$ cat config.mk
export PLATFORM = asap7
export DESIGN_NAME = uart_tx
export DESIGN_NICKNAME = d
export VERILOG_FILES = /design/src/rtl/uart_tx.sv
export SDC_FILE = /design/constraint.sdc
export NUM_CORES = 1
export LEC_CHECK = 0
export BUFFER_PORTS_ARGS = -buffer_cell BUFx2_ASAP7_75t_R
export CORE_MARGIN = 1
export CORE_UTILIZATION = 40
export CORNER = BC
export CTS_BUF_LIST = BUFx4_ASAP7_75t_R BUFx8_ASAP7_75t_R
export DETAILED_ROUTE_END_ITERATION = 7
export PLACE_DENSITY = 0.59
export SLEW_MARGIN = 20
export SYNTH_ARGS = -nofsm -noshare
export SYNTH_HDL_FRONTEND = slang
export SYNTH_SLANG_ARGS = --single-unit
$ cat constraint.sdc
# times in ps, capacitances in fF
create_clock -name clk -period 550 [get_ports clk]
set_input_delay 27.5 -clock clk [delete_from_list [all_inputs] [get_ports clk]]
set_output_delay 27.5 -clock clk [all_outputs]
set_load 5 [all_outputs]
$ cat src/rtl/uart_tx.sv
// uart_tx: serial UART transmitter.
// Sends one DATA_BITS-wide word per accepted request on SerialDataOut as
// start bit, data LSB-first, optional parity bit, then 1 or 2 stop bits.
// Every bit lasts CLKS_PER_BIT clocks and all outputs are registered.
module uart_tx #(
    parameter int CLKS_PER_BIT = 434,
    parameter int DATA_BITS    = 8,
    parameter int PARITY_EN    = 0,
    parameter int PARITY_ODD   = 0,
    parameter int STOP_BITS    = 1
) (
    input  logic                 clk,
    input  logic                 reset,
    input  logic                 tx_start,
    input  logic [DATA_BITS-1:0] tx_data,
    output logic                 SerialDataOut,
    output logic                 tx_busy,
    output logic                 tx_done
);

    localparam int                BAUD_W    = (CLKS_PER_BIT > 2) ? $clog2(CLKS_PER_BIT) : 1;
    localparam logic [BAUD_W-1:0] BAUD_LAST = BAUD_W'(CLKS_PER_BIT - 1);
    localparam logic [3:0]        DATA_LAST = 4'(DATA_BITS - 1);
    localparam logic [3:0]        STOP_LAST = 4'(STOP_BITS - 1);
    localparam logic              PAR_INV   = (PARITY_ODD != 0);
    localparam bit                HAS_PAR   = (PARITY_EN != 0);

    typedef enum logic [2:0] {
        IDLE,
        START,
        DATA,
        PARITY,
        STOP
    } state_t;

    state_t                state;
    logic [BAUD_W-1:0]     baud_cnt;
    logic [3:0]            bit_cnt;     // data bit index in DATA, stop bit index in STOP
    logic [DATA_BITS-1:0]  shift_reg;   // bits still to send, next one in [0]
    logic                  parity_bit;
    logic                  baud_wrap;

    // Last clock of the current bit period.
    assign baud_wrap = (baud_cnt == BAUD_LAST);

    // Frame sequencer: baud timing, bit sequencing and registered line/status outputs.
    // NOTE: every register here is assigned with <= so all of them update from
    // the same pre-edge values; a blocking = would let later statements see
    // half-updated state and change behaviour with statement order.
    always_ff @(posedge clk) begin
        if (reset) begin
            // NOTE: shift_reg and parity_bit are deliberately left out of reset;
            // they are always loaded at request acceptance before being used, so
            // resetting them would only add reset fan-out to pure datapath flops.
            state         <= IDLE;
            baud_cnt      <= '0;
            bit_cnt       <= '0;
            SerialDataOut <= 1'b1;
            tx_busy       <= 1'b0;
            tx_done       <= 1'b0;
        end else begin
            tx_done  <= 1'b0;
            baud_cnt <= baud_wrap ? '0 : baud_cnt + 1'b1;

            case (state)
                IDLE: begin
                    SerialDataOut <= 1'b1;
                    tx_busy       <= 1'b0;
                    baud_cnt      <= '0;
                    bit_cnt       <= '0;
                    if (tx_start) begin
                        // The start bit goes out from this very edge, so the
                        // baud counter begins the start-bit period at 0 now.
                        shift_reg     <= tx_data;
                        parity_bit    <= (^tx_data) ^ PAR_INV;
                        SerialDataOut <= 1'b0;
                        tx_busy       <= 1'b1;
                        state         <= START;
                    end
                end

                START: begin
                    if (baud_wrap) begin
                        SerialDataOut <= shift_reg[0];
                        shift_reg     <= {1'b0, shift_reg[DATA_BITS-1:1]};
                        bit_cnt       <= '0;
                        state         <= DATA;
                    end
                end

                DATA: begin
                    if (baud_wrap) begin
                        if (bit_cnt == DATA_LAST) begin
                            bit_cnt <= '0;
                            if (HAS_PAR) begin
                                SerialDataOut <= parity_bit;
                                state         <= PARITY;
                            end else begin
                                SerialDataOut <= 1'b1;
                                state         <= STOP;
                            end
                        end else begin
                            SerialDataOut <= shift_reg[0];
                            shift_reg     <= {1'b0, shift_reg[DATA_BITS-1:1]};
                            bit_cnt       <= bit_cnt + 4'd1;
                        end
                    end
                end

                PARITY: begin
                    if (baud_wrap) begin
                        SerialDataOut <= 1'b1;
                        bit_cnt       <= '0;
                        state         <= STOP;
                    end
                end

                STOP: begin
                    if (baud_wrap) begin
                        if (bit_cnt == STOP_LAST) begin
                            // The cycle spent in IDLE with tx_done high is the
                            // earliest point a following request can be sampled.
                            tx_busy <= 1'b0;
                            tx_done <= 1'b1;
                            state   <= IDLE;
                        end else begin
                            bit_cnt <= bit_cnt + 4'd1;
                        end
                    end
                end

                default: begin
                    SerialDataOut <= 1'b1;
                    tx_busy       <= 1'b0;
                    state         <= IDLE;
                end
            endcase
        end
    end

endmodule

* Word-level counts from Yosys, hierarchy flattened
Cells that the tools add are included.
Storage, ports and cells: input port bits 11, logic and storage cells 72, register bits after elaboration 27
Cells by class: reductions and logical operators 13, bitwise gates (word level) 4, add/subtract/negate cells 2, equal/unequal tests 16, mux-type cells 30
Operators with widths (number):
- 8-bit 2-to-1 mux | 4
- 8-bit case mux with 3 select lines | 1
- 3-bit 2-to-1 mux | 7
- 4-bit 2-to-1 mux | 5
- 2-bit != test, second input constant | 9
- 4-bit case mux with 4 select lines | 1
- 3-bit case mux with 5 select lines | 1
- 9-bit by 1-bit adder with 9-bit output, second input constant | 1
- 9-bit == test, second input constant | 1
- 1-bit 2-to-1 mux | 9
- 3-bit OR reduction | 3
- 7-bit AND reduction | 1
- 3-bit by 2-bit == test with 1-bit output, second input constant | 2
- 6-bit AND reduction | 1
- 1-bit case mux with 5 select lines | 1
- 5-bit AND reduction | 1
- 4-bit by 1-bit adder with 4-bit output, second input constant | 1
- 4-bit by 3-bit == test with 1-bit output, second input constant | 1
- 4-bit zero test | 1
- 1-bit NOT | 4
- 4-bit AND reduction | 1
- 4-bit nonzero test | 1
- 3-bit by 1-bit == test with 1-bit output, second input constant | 1
- 3-bit == test, second input constant | 1
- other kinds (6) | 6

* Longest topological paths before layout
Gate-level depths: netlist of run 1.
depth in word-level cells 4, gate-level depth with buffers 7, depth with buffers taken out 5

* Worst setup path before layout of run 1
Ideal clock, no wire load.
path kind register to register, from register baud_cnt[1], to register bit_cnt[1], setup time 10.1 ps, arrival time 190.1 ps, period minus slack after synthesis 200.1 ps, setup slack 349.9 ps, stages on the path, launching flop included 6, cells stage by stage DFFHQNx1 -> NAND2x1 -> OR5x2 -> OR4x2 -> AO22x1 -> AO33x2
On the way: cells in the longest elaborated chain, start to end 3
RTL lines:
- start: declaration | line 37 | logic [BAUD_W-1:0] baud_cnt;
- start signal: assignment | line 63 | baud_cnt <= baud_wrap ? '0 : baud_cnt + 1'b1;
- 9-bit == test (*) | line 44 | assign baud_wrap = (baud_cnt == BAUD_LAST);
- 2-bit by 1-bit != test with 1-bit output (no line) / 2-bit != test (equally long branches)
- 5-bit AND reduction (no line) (*)
- end signal: assignment | line 105 | bit_cnt <= bit_cnt + 4'd1;
- end signal: assignment | line 127 | bit_cnt <= bit_cnt + 4'd1;
- end: declaration | line 38 | logic [3:0] bit_cnt;
Mark *: on every way between the ends. The rest lies on a longest branch, timed or not. A chain may end at the register's enable or synchronous reset.

* Final worst setup path of run 1
from register state[0], to register shift_reg[7]
On the way: cells in the longest elaborated chain, start to end 3
RTL lines:
- start: declaration | line 36 | state_t state;
- start signal: assignment | line 55 | state <= IDLE;
- start signal: assignment | line 78 | state <= START;
- start signal: assignment | line 87 | state <= DATA;
- 3-bit by 2-bit == test with 1-bit output (tied with other cells) | line 65 | case (state)
- 2-bit != test (no line) / 3-bit nonzero test (equally long branches)
- 6-bit AND reduction (no line)
- end signal: assignment | line 74 | shift_reg <= tx_data;
- end signal: assignment | line 85 | shift_reg <= {1'b0, shift_reg[DATA_BITS-1:1]};
- end signal: assignment | line 104 | shift_reg <= {1'b0, shift_reg[DATA_BITS-1:1]};
- end: declaration | line 39 | logic [DATA_BITS-1:0] shift_reg;
Several ways; a longest one is shown, not always the timed one.

==> impl_results.md, run 1 <==
* Outcome: finished clean
* Mapped Area at 21.3 um^2
* Fmax at 4820 MHz
* Synth area leader: DFFHQNx1
* Tmin final at 208 ps
* Worst Setup End Kind: flop
* Ys flop type: DFFHQNx1
* Seq cells post-synth at 27
* Setup tns final at 0 ps
* Routability cong. at 0.540
* Mapped Nets at 181
* DPL Wire Length at 261 um
* CTS tree: built
* Total core area at 50.8 um^2
* Syn avg cell area at 0.125 um^2
* Area grow syn2layout at 10.8%
* DP Area at 23.1 um^2
* Die W at 9.29 um
* Total Routed Length at 344 um
* # IOs at 14
* Fin nets at 192
* Final Non-Filler Cells at 232
* Layout Skew at 2.32 ps
* Most common library cells after synthesis: 27 x DFFHQNx1, 18 x INVx1, 13 x AND3x1
* Slew Limit Fails at 0
* Max FO, Critical Path at 17
* IO buf count at 13
* Largest net degree at the start of global routing at 18
* CTS clock-pin slew for the worst setup and hold paths at 21 ps
* H-tree depth at 1
* Worst hold path class: input port to flop
* Initial core utilization at 41.8%
* Grt ovf at 0
* Sink Count at 27
* First drt pass iteration count at 3
* Worst path required time at 581 ps
* Count leader, synth: DFFHQNx1
* Dpl cells at 227
* Final period utilization at 37.8%
* Global-route usage over all layers at 5.10%
* Share of post-route cells with drive strength above 1 at 27.8%
* Remaining antenna violation count at 0
* First-pass GRT wire length at 588 um
* Crit Path Class: flop to flop
* Post-route cell area at 23.5 um^2
* Final Hold Viols at 0
* RSZ-0062 raised after global routing: no
* Setup violations, final at 0
* Ys async rst share at 0%
* Fin util at 46.4%
* Vias in the first global route at 1426
* DRC viols at 0
* Die H at 9.29 um
* Max Cap Violations at 0
* Cell count after synthesis at 170
* CTS buffer count at 3
* Root buffer cell: BUFx4
* Ys Warns at 1
* Std-Cell Rows at 26
* Tightest Pin Transition at 56.9 ps
* Drt initial violations at 49
* Largest register FFs at 9
* Worst vdd ir at 1.37 mV
* Startpoint types: flop
* # diodes at 0
* DR vias/cell at 6.48
* Worst skew pair latency at 41 ps
* Pleak at 0.0134 uW
* Pwr dens at 6360 mW/mm^2
* Post-synthesis sequential area ratio at 37.0%
* Synth unique cells at 31
* Slew margin rel. at 82.2%
* Yosys top cell area share at 37.0%
* Drt wl/cell at 1.48 um
* Worst EP arrival at 239 ps
* Max Root-Sink Buffers at 2
* # resized after CTS at 0
* Full die area at 86.3 um^2
* Vias at 1504
* Dominant cells by area after synthesis: DFFHQNx1 37%, OA21x2 5.8%, AND3x1 5.3%, AO21x1 4.9%, AOI21x1 4.9%
## worst max-delay path, cell delays in order (launching register included)
cell      delay, ps
DFFHQNx1         59
XOR2x2           33
AND2x2           34
OA21x2           32
NOR2x2           24
OAI21x1          14
## cells by family after synthesis
group | count (synthesis) | share of synthesized area [%]
and+or+nand+nor | 66 | 29.3
AOI/OAI and AO/OA | 48 | 24.8
DFF | 27 | 37.0
buffers and inverters | 26 | 6.58
xor gates and xnor gates | 3 | 2.26
## power by group
part	switching (uW)	total, uW	internal [uW]
logic	13.3	26.9	13.6
clock network	22.7	36.6	13.9
registers	4.07	86.2	82.1
total	40.1	150	110
## placed cells by master (no fill, tap or decap), types with 2 or more instances in the layout
cell type,n
INVx1,18
OR3x1,7
DFFHQNx1,27
AND4x1,2
AND3x1,13
AND5x1,2
BUFx2,14
AO32x1,2
NOR3x1,2
AOI21x1,9
BUFx4,3
OR4x1,3
OR2x2,4
OAI21x1,4
XOR2x2,2
NAND2x1,12
AO21x1,12
AO33x2,2
NOR2x1,10
AND2x2,6
AO22x1,4
OA21x2,12
## layout make-up
| class | count | area [um^2] |
|---|---|---|
| Clock buffer | 3 | 0.306 |
| Clock inverter | 1 | 0.0583 |
| Fill cell | 262 | 27.3 |
| Inverter | 18 | 0.787 |
| Multi-Input combinational cell | 117 | 12.0 |
| Sequential cell | 27 | 7.87 |
| Tap cell | 52 | 1.52 |
| Timing Repair Buffer | 14 | 1.02 |
## worst paths after layout
check	start	to	slack, ps	cells past startpoint
setup / recovery	state[0]	shift_reg[7]	342	5
hold / removal	tx_start	tx_busy	2	2
setup reg to reg	state[0]	shift_reg[7]	342	5
hold reg to reg	shift_reg[7]	shift_reg[7]	37	1
## per-layer routing
metal	share of wire (%)	global-route usage, %	routed length (um)
M5	4.7	2.35	16
M6	0	0	0
M2	42	11.7	145
M3	46	9.48	158
M7	0	0	0
M4	7.0	1.36	24
## per-stage QoR
stage / total power (uW) / hold slack (ps) / setup slack [ps]
after floorplan: 112 / 22.2 / 350
after global placement: 116 / 34.7 / 342
after detailed placement: 116 / 36.0 / 341
after CTS: 151 / 1.77 / 342
after global routing: 154 / 1.35 / 336
final: 150 / 2.29 / 342
## repair_timing
action	4_1_cts	5_1_grt
setup buffers	0	0
endpoints found under the hold margin	1	0
hold buffers	1	0
(Power assumes the default switching activity.)
==> run 2, diff against run 1 <==
Settings changed: PLACE_DENSITY 0.59 to 0.61.
Clock period 550 ps to 185 ps, I/O delays scaled along.
==> impl_results.md, run 2 (same netlist as run 1, synthesis figures left out) <==
* Outcome: finished clean
* Sink Count at 27 (unchanged)
* DRC viols at 0 (unchanged)
* Area grow syn2layout at 24.2%
* Total Routed Length at 382 um (+11%)
* Commonest non-fill, non-tap cell in the layout: BUFx2
* Crit-path cells: NAND2x1 > OR5x2 > OR4x2 > AO22x1 > AO33x2
* Fin nets at 225 (+17%)
* Share of post-route cells with drive strength above 1 at 40.4% (+13 points)
* Tightest Pin Transition at 45.9 ps (-11.0 ps)
* DPL Wire Length at 288 um (+10%)
* HP Start: tx_data[0]
* Layout Skew at 2.44 ps (+0.116 ps)
* Crit. path cell count at 5 (unchanged)
* Final period utilization at 96.3% (+59 points)
* Pwr dens at 17600 mW/mm^2 (+180%)
* Dpl cells at 248 (+9.3%)
* Critical Path Source: baud_cnt[1]
* H-tree depth at 1 (unchanged)
* Max Cap Violations at 0 (unchanged)
* Drt initial violations at 23 (-53%)
* Worst EP arrival at 221 ps (-18 ps)
* Reg2Reg Setup Slack at 7 ps (-336 ps)
* CTS buffer count at 3 (unchanged)
* Tmin final at 178 ps (-29.5 ps)
* Max Root-Sink Buffers at 2 (unchanged)
* Full die area at 86.3 um^2 (unchanged)
* Global-route usage over all layers at 5.81% (+0.72 points)
* Crit path to: bit_cnt[1]
* Max FO, Critical Path at 5 (-12)
* Worst skew pair latency at 41 ps (about the same)
* Final worst slack at 6.83 ps (-336 ps)
* Worst Setup End Kind: flop
* Crit Path Class: flop to flop
* RSZ-0062 raised after global routing: no
* Worst path required time at 228 ps (-353 ps)
* Initial core utilization at 41.8% (unchanged)
* Fmax at 5610 MHz (+17%)
* Slew margin rel. at 85.7% (+3.4 points)
* First-pass GRT wire length at 677 um (+15%)
* Total core area at 50.8 um^2 (unchanged)
* RR Startpoint: baud_cnt[1]
* # IOs at 14 (unchanged)
* R2R Path End: bit_cnt[1]
* Die W at 9.29 um (unchanged)
* Largest net degree at the start of global routing at 16 (-2)
* Largest register FFs at 9 (unchanged)
* R2R cell count at 5 (unchanged)
* CTS tree: built
* Final Non-Filler Cells at 265 (+14%)
* Die H at 9.29 um (unchanged)
* Worst hold path class: input port to flop
* Setup violations, final at 0 (unchanged)
* Crit-path max cell delay at 48 ps (-10 ps)
* Crit path max-delay cell type: DFFHQNx2
* Place WS at -7.82 ps (-349 ps)
* Routability cong. at 0.553 (+2.3%)
* # diodes at 0 (unchanged)
* Drt wl/cell at 1.44 um (-2.8%)
* Commonest non-fill, non-tap cells in the layout: 26 x BUFx2, 25 x DFFHQNx1, 20 x BUFx3
* Startpoint types: flop
* Worst path buffer plus inverter count at 0 (unchanged)
* Grt ovf at 0 (unchanged)
* CP delay by family, top: simple AND/OR/NAND/NOR gates
* Vias at 1600 (+6.4%)
* Std-Cell Rows at 26 (unchanged)
* DR vias/cell at 6.04 (-6.9%)
* Final Hold Viols at 0 (unchanged)
* Vias in the first global route at 1662 (+17%)
* Remaining antenna violation count at 0 (unchanged)
* CTS clock-pin slew for the worst setup and hold paths at 21 ps (about the same)
* IO buf count at 13 (unchanged)
* Root buffer cell: BUFx4
* First drt pass iteration count at 3 (unchanged)
* Worst vdd ir at 4.11 mV (+200%)
* Pleak at 0.0171 uW (+28%)
* Slew Limit Fails at 0 (unchanged)
==> run 2: cell count changes in the layout (fill, tap and decap cells not counted), sizes merged <==
cell  before  now
BUF       17   51
INV       19   18
==> run 2: cell type report <==
class / instances / area, um^2
Fill cell: 279 / 24.4
Inverter: 18 / 0.787
Sequential cell: 27 / 7.90
Tap cell: 52 / 1.52
Timing Repair Buffer: 47 / 3.79
Multi-Input combinational cell: 117 / 12.0
Clock buffer: 4 / 0.408
==> run 2: worst min path at each step <==
| stage | end | slack (ps) | depth (start not counted) |
|---|---|---|---|
| detailed placement | state[1] | 25 | 2 |
| finish | shift_reg[0] | 2 | 5 |
| CTS | shift_reg[3] | 2 | 5 |
| floorplan | state[1] | 4 | 1 |
| global placement | state[1] | 24 | 2 |
| global route | tx_busy | 3 | 4 |
==> run 2: what timing repair did <==
item,4_1_cts,5_1_grt
hold buffers,13,0
hold endpoints to repair,12,0
setup buffers,0,0
resized for setup,2,0
endpoints found under the setup margin,8,0
==> run 2: metal layers <==
| metal | wire length [um] | vias up | GRT usage, % |
|---|---|---|---|
| M1 | - | 684 | - |
| M2 | 150 | 849 | 11.7 |
| M3 | 199 | 54 | 12.7 |
| M4 | 20 | 13 | 1.92 |
| M5 | 11 | 0 | 1.57 |
| M6 | 0 | 0 | 0 |
| M7 | 0 | - | 0 |
==> run 2: tightest hold or removal path, delay by kind of cell <==
family          cells  cell delay (ps)
buf+inv             2               23
simple gates        1                7
compound gates      2               18
==> run 2: report_power, final <==
part           internal (uW)  total (uW)  switching, uW
logic                   47.8        91.2           43.4
registers                244         255           10.8
clock network           52.1         119           67.4
==> run 2: per-stage QoR <==
step	hold WS, ps	area (um^2)	total power, uW	TNS [ps]	utilization [%]
6_report	1.91	26.4	466	0	52.0
5_1_grt	2.71	26.4	477	0	52.0
4_1_cts	1.69	26.4	469	0	52.0
3_5_place_dp	24.5	25.0	349	-58.5	49.3
3_3_place_gp	24.5	25.0	348	-19.8	49.3
2_1_floorplan	3.98	21.3	333	-15.5	-
==> run 3, diff against run 2 <==
Settings changed: CORE_UTILIZATION 40 to 45, PLACE_DENSITY 0.61 to 0.67.
==> impl_results.md, run 3 (same netlist as run 1, synthesis figures left out) <==
* Outcome: finished clean
* Die W at 8.87 um (-4.5%)
* Tightest Pin Transition at 43.6 ps (-2.36 ps)
* Crit path max-delay cell type: DFFHQNx1
* Die H at 8.87 um (-4.5%)
* Worst skew pair latency at 41 ps (about the same)
* Fin nets at 224 (-0.44%)
* CTS tree: built
* Std-Cell Rows at 25 (-3.8%)
* Max Cap Violations at 0 (unchanged)
* Pwr dens at 17400 mW/mm^2 (-1.2%)
* Pleak at 0.0169 uW (-0.87%)
* # diodes at 0 (unchanged)
* Setup Buffers After CTS at 0 (unchanged)
* Largest register FFs at 9 (unchanged)
* DR vias/cell at 6.14 (+1.7%)
* IO buf count at 13 (unchanged)
* DRC viols at 0 (unchanged)
* Crit-path cells: NAND2x1 > OR5x2 > OR4x2 > AO22x1 > AO33x2
* Largest net degree at the start of global routing at 16 (unchanged)
* Worst vdd ir at 3.86 mV (-6.0%)
* Fin util at 57.1% (+5.1 points)
* Initial core utilization at 46.3% (+4.4 points)
* Share of post-route cells with drive strength above 1 at 40.1% (-0.28 points)
* Crit Path Class: flop to flop
* Slew margin rel. at 86.4% (+0.74 points)
* Final period utilization at 97.2% (+0.89 points)
* Max Root-Sink Buffers at 2 (unchanged)
* CTS buffer count at 3 (unchanged)
* Routability cong. at 0.533 (-3.5%)
* # IOs at 14 (unchanged)
* Slew Limit Fails at 0 (unchanged)
* Final Hold Viols at 0 (unchanged)
* Grt ovf at 0 (unchanged)
* Worst path required time at 226 ps (about the same)
* Remaining antenna violation count at 0 (unchanged)
* Worst EP arrival at 221 ps (about the same)
* Tmin final at 180 ps (+1.64 ps)
* RSZ-0062 raised after global routing: no
* Commonest non-fill, non-tap cell in the layout: BUFx2
* Full die area at 78.7 um^2 (-8.8%)
* First drt pass iteration count at 4 (+1)
* Total Routed Length at 386 um (+1.0%)
* Total core area at 45.9 um^2 (-9.6%)
* Vias in the first global route at 1570 (-5.5%)
* Worst hold path class: input port to flop
* Sink Count at 27 (unchanged)
* Worst Setup End Kind: flop
* Startpoint types: flop
* Reg2Reg Setup Slack at 5 ps (-2 ps)
* Final Power at 457 uW (-1.9%)
* First-pass GRT wire length at 646 um (-4.6%)
* Area grow syn2layout at 23.3%
* Drt initial violations at 18 (-22%)
* Setup tns final at 0 ps (unchanged)
* Vias at 1608 (+0.50%)
* Layout Skew at 2.21 ps (-0.228 ps)
* DPL Wire Length at 290 um (+0.66%)
* Hold_ws at 2.16 ps (+0.247 ps)
* Setup violations, final at 0 (unchanged)
* Commonest non-fill, non-tap cells in the layout: 26 x BUFx2, 25 x DFFHQNx1, 19 x BUFx3
* Fmax at 5560 MHz (-0.91%)
* Global-route usage over all layers at 6.25% (+0.44 points)
* Root buffer cell: BUFx4
* Drt wl/cell at 1.47 um (+2.2%)
* CTS clock-pin slew for the worst setup and hold paths at 22 ps (about the same)
* H-tree depth at 1 (unchanged)
* Max FO, Critical Path at 5 (unchanged)
* Crit-path max cell delay at 48 ps (about the same)
[run 3: cell types whose count changed in the layout (fill, tap and decap cells not counted), sizes merged]
cell,change
BUF,-2
INV,+1
[run 3: power breakdown]
| group | switching [uW] | internal, uW | total [uW] |
|---|---|---|---|
| Sequential | 10.8 | 244 | 255 |
| Combinational | 43.3 | 47.8 | 91.1 |
| Clock | 69.7 | 41.2 | 111 |
[run 3: layout make-up]
class                      instances  area, um^2
fill                             265        19.7
multi-input combinational        117        12.0
sequential                        27        7.90
timing repair buffer              46        3.70
tap                               50        1.46
inverter                          18       0.787
clock buffer                       3       0.306
clock inverter                     1      0.0583
[run 3: repair_timing]
action                                  in CTS  in global routing
hold endpoints to repair                    12                  0
hold buffers                                13                  0
endpoints found under the setup margin       8                  0
resized for setup                            2                  0
[run 3: final timing paths]
kind,startpoint,end,cells past startpoint
setup reg to reg,baud_cnt[2],bit_cnt[1],5
setup / recovery,baud_cnt[2],bit_cnt[1],5
hold / removal,tx_data[2],shift_reg[2],5
hold reg to reg,shift_reg[7],shift_reg[7],1
[run 3: metal layers]
metal | global-route usage (%) | vias to the layer above | wire length [um]
M7 | 0 | - | 0
M6 | 0 | 0 | 0
M5 | 2.10 | 0 | 11
M4 | 1.27 | 13 | 21
M3 | 13.7 | 52 | 203
M2 | 13.0 | 861 | 149
M1 | - | 682 | -
[run 3: critical path, delay by kind of cell (launching register included)]
| kind | cells | cell delay (ps) |
|---|---|---|
| DFF | 1 | 48 |
| and+or+nand+nor | 3 | 82 |
| AOI/OAI and AO/OA | 2 | 49 |
[run 3: metrics by stage]
stage | area [um^2] | cells | worst slack (ps)
2_1_floorplan | 21.3 | 170 | -8.99
6_report | 26.2 | 262 | 5.19
3_5_place_dp | 24.9 | 245 | -7.25
3_3_place_gp | 24.9 | 245 | -3.47
4_1_cts | 26.2 | 262 | 7.10
5_1_grt | 26.2 | 262 | 1.34
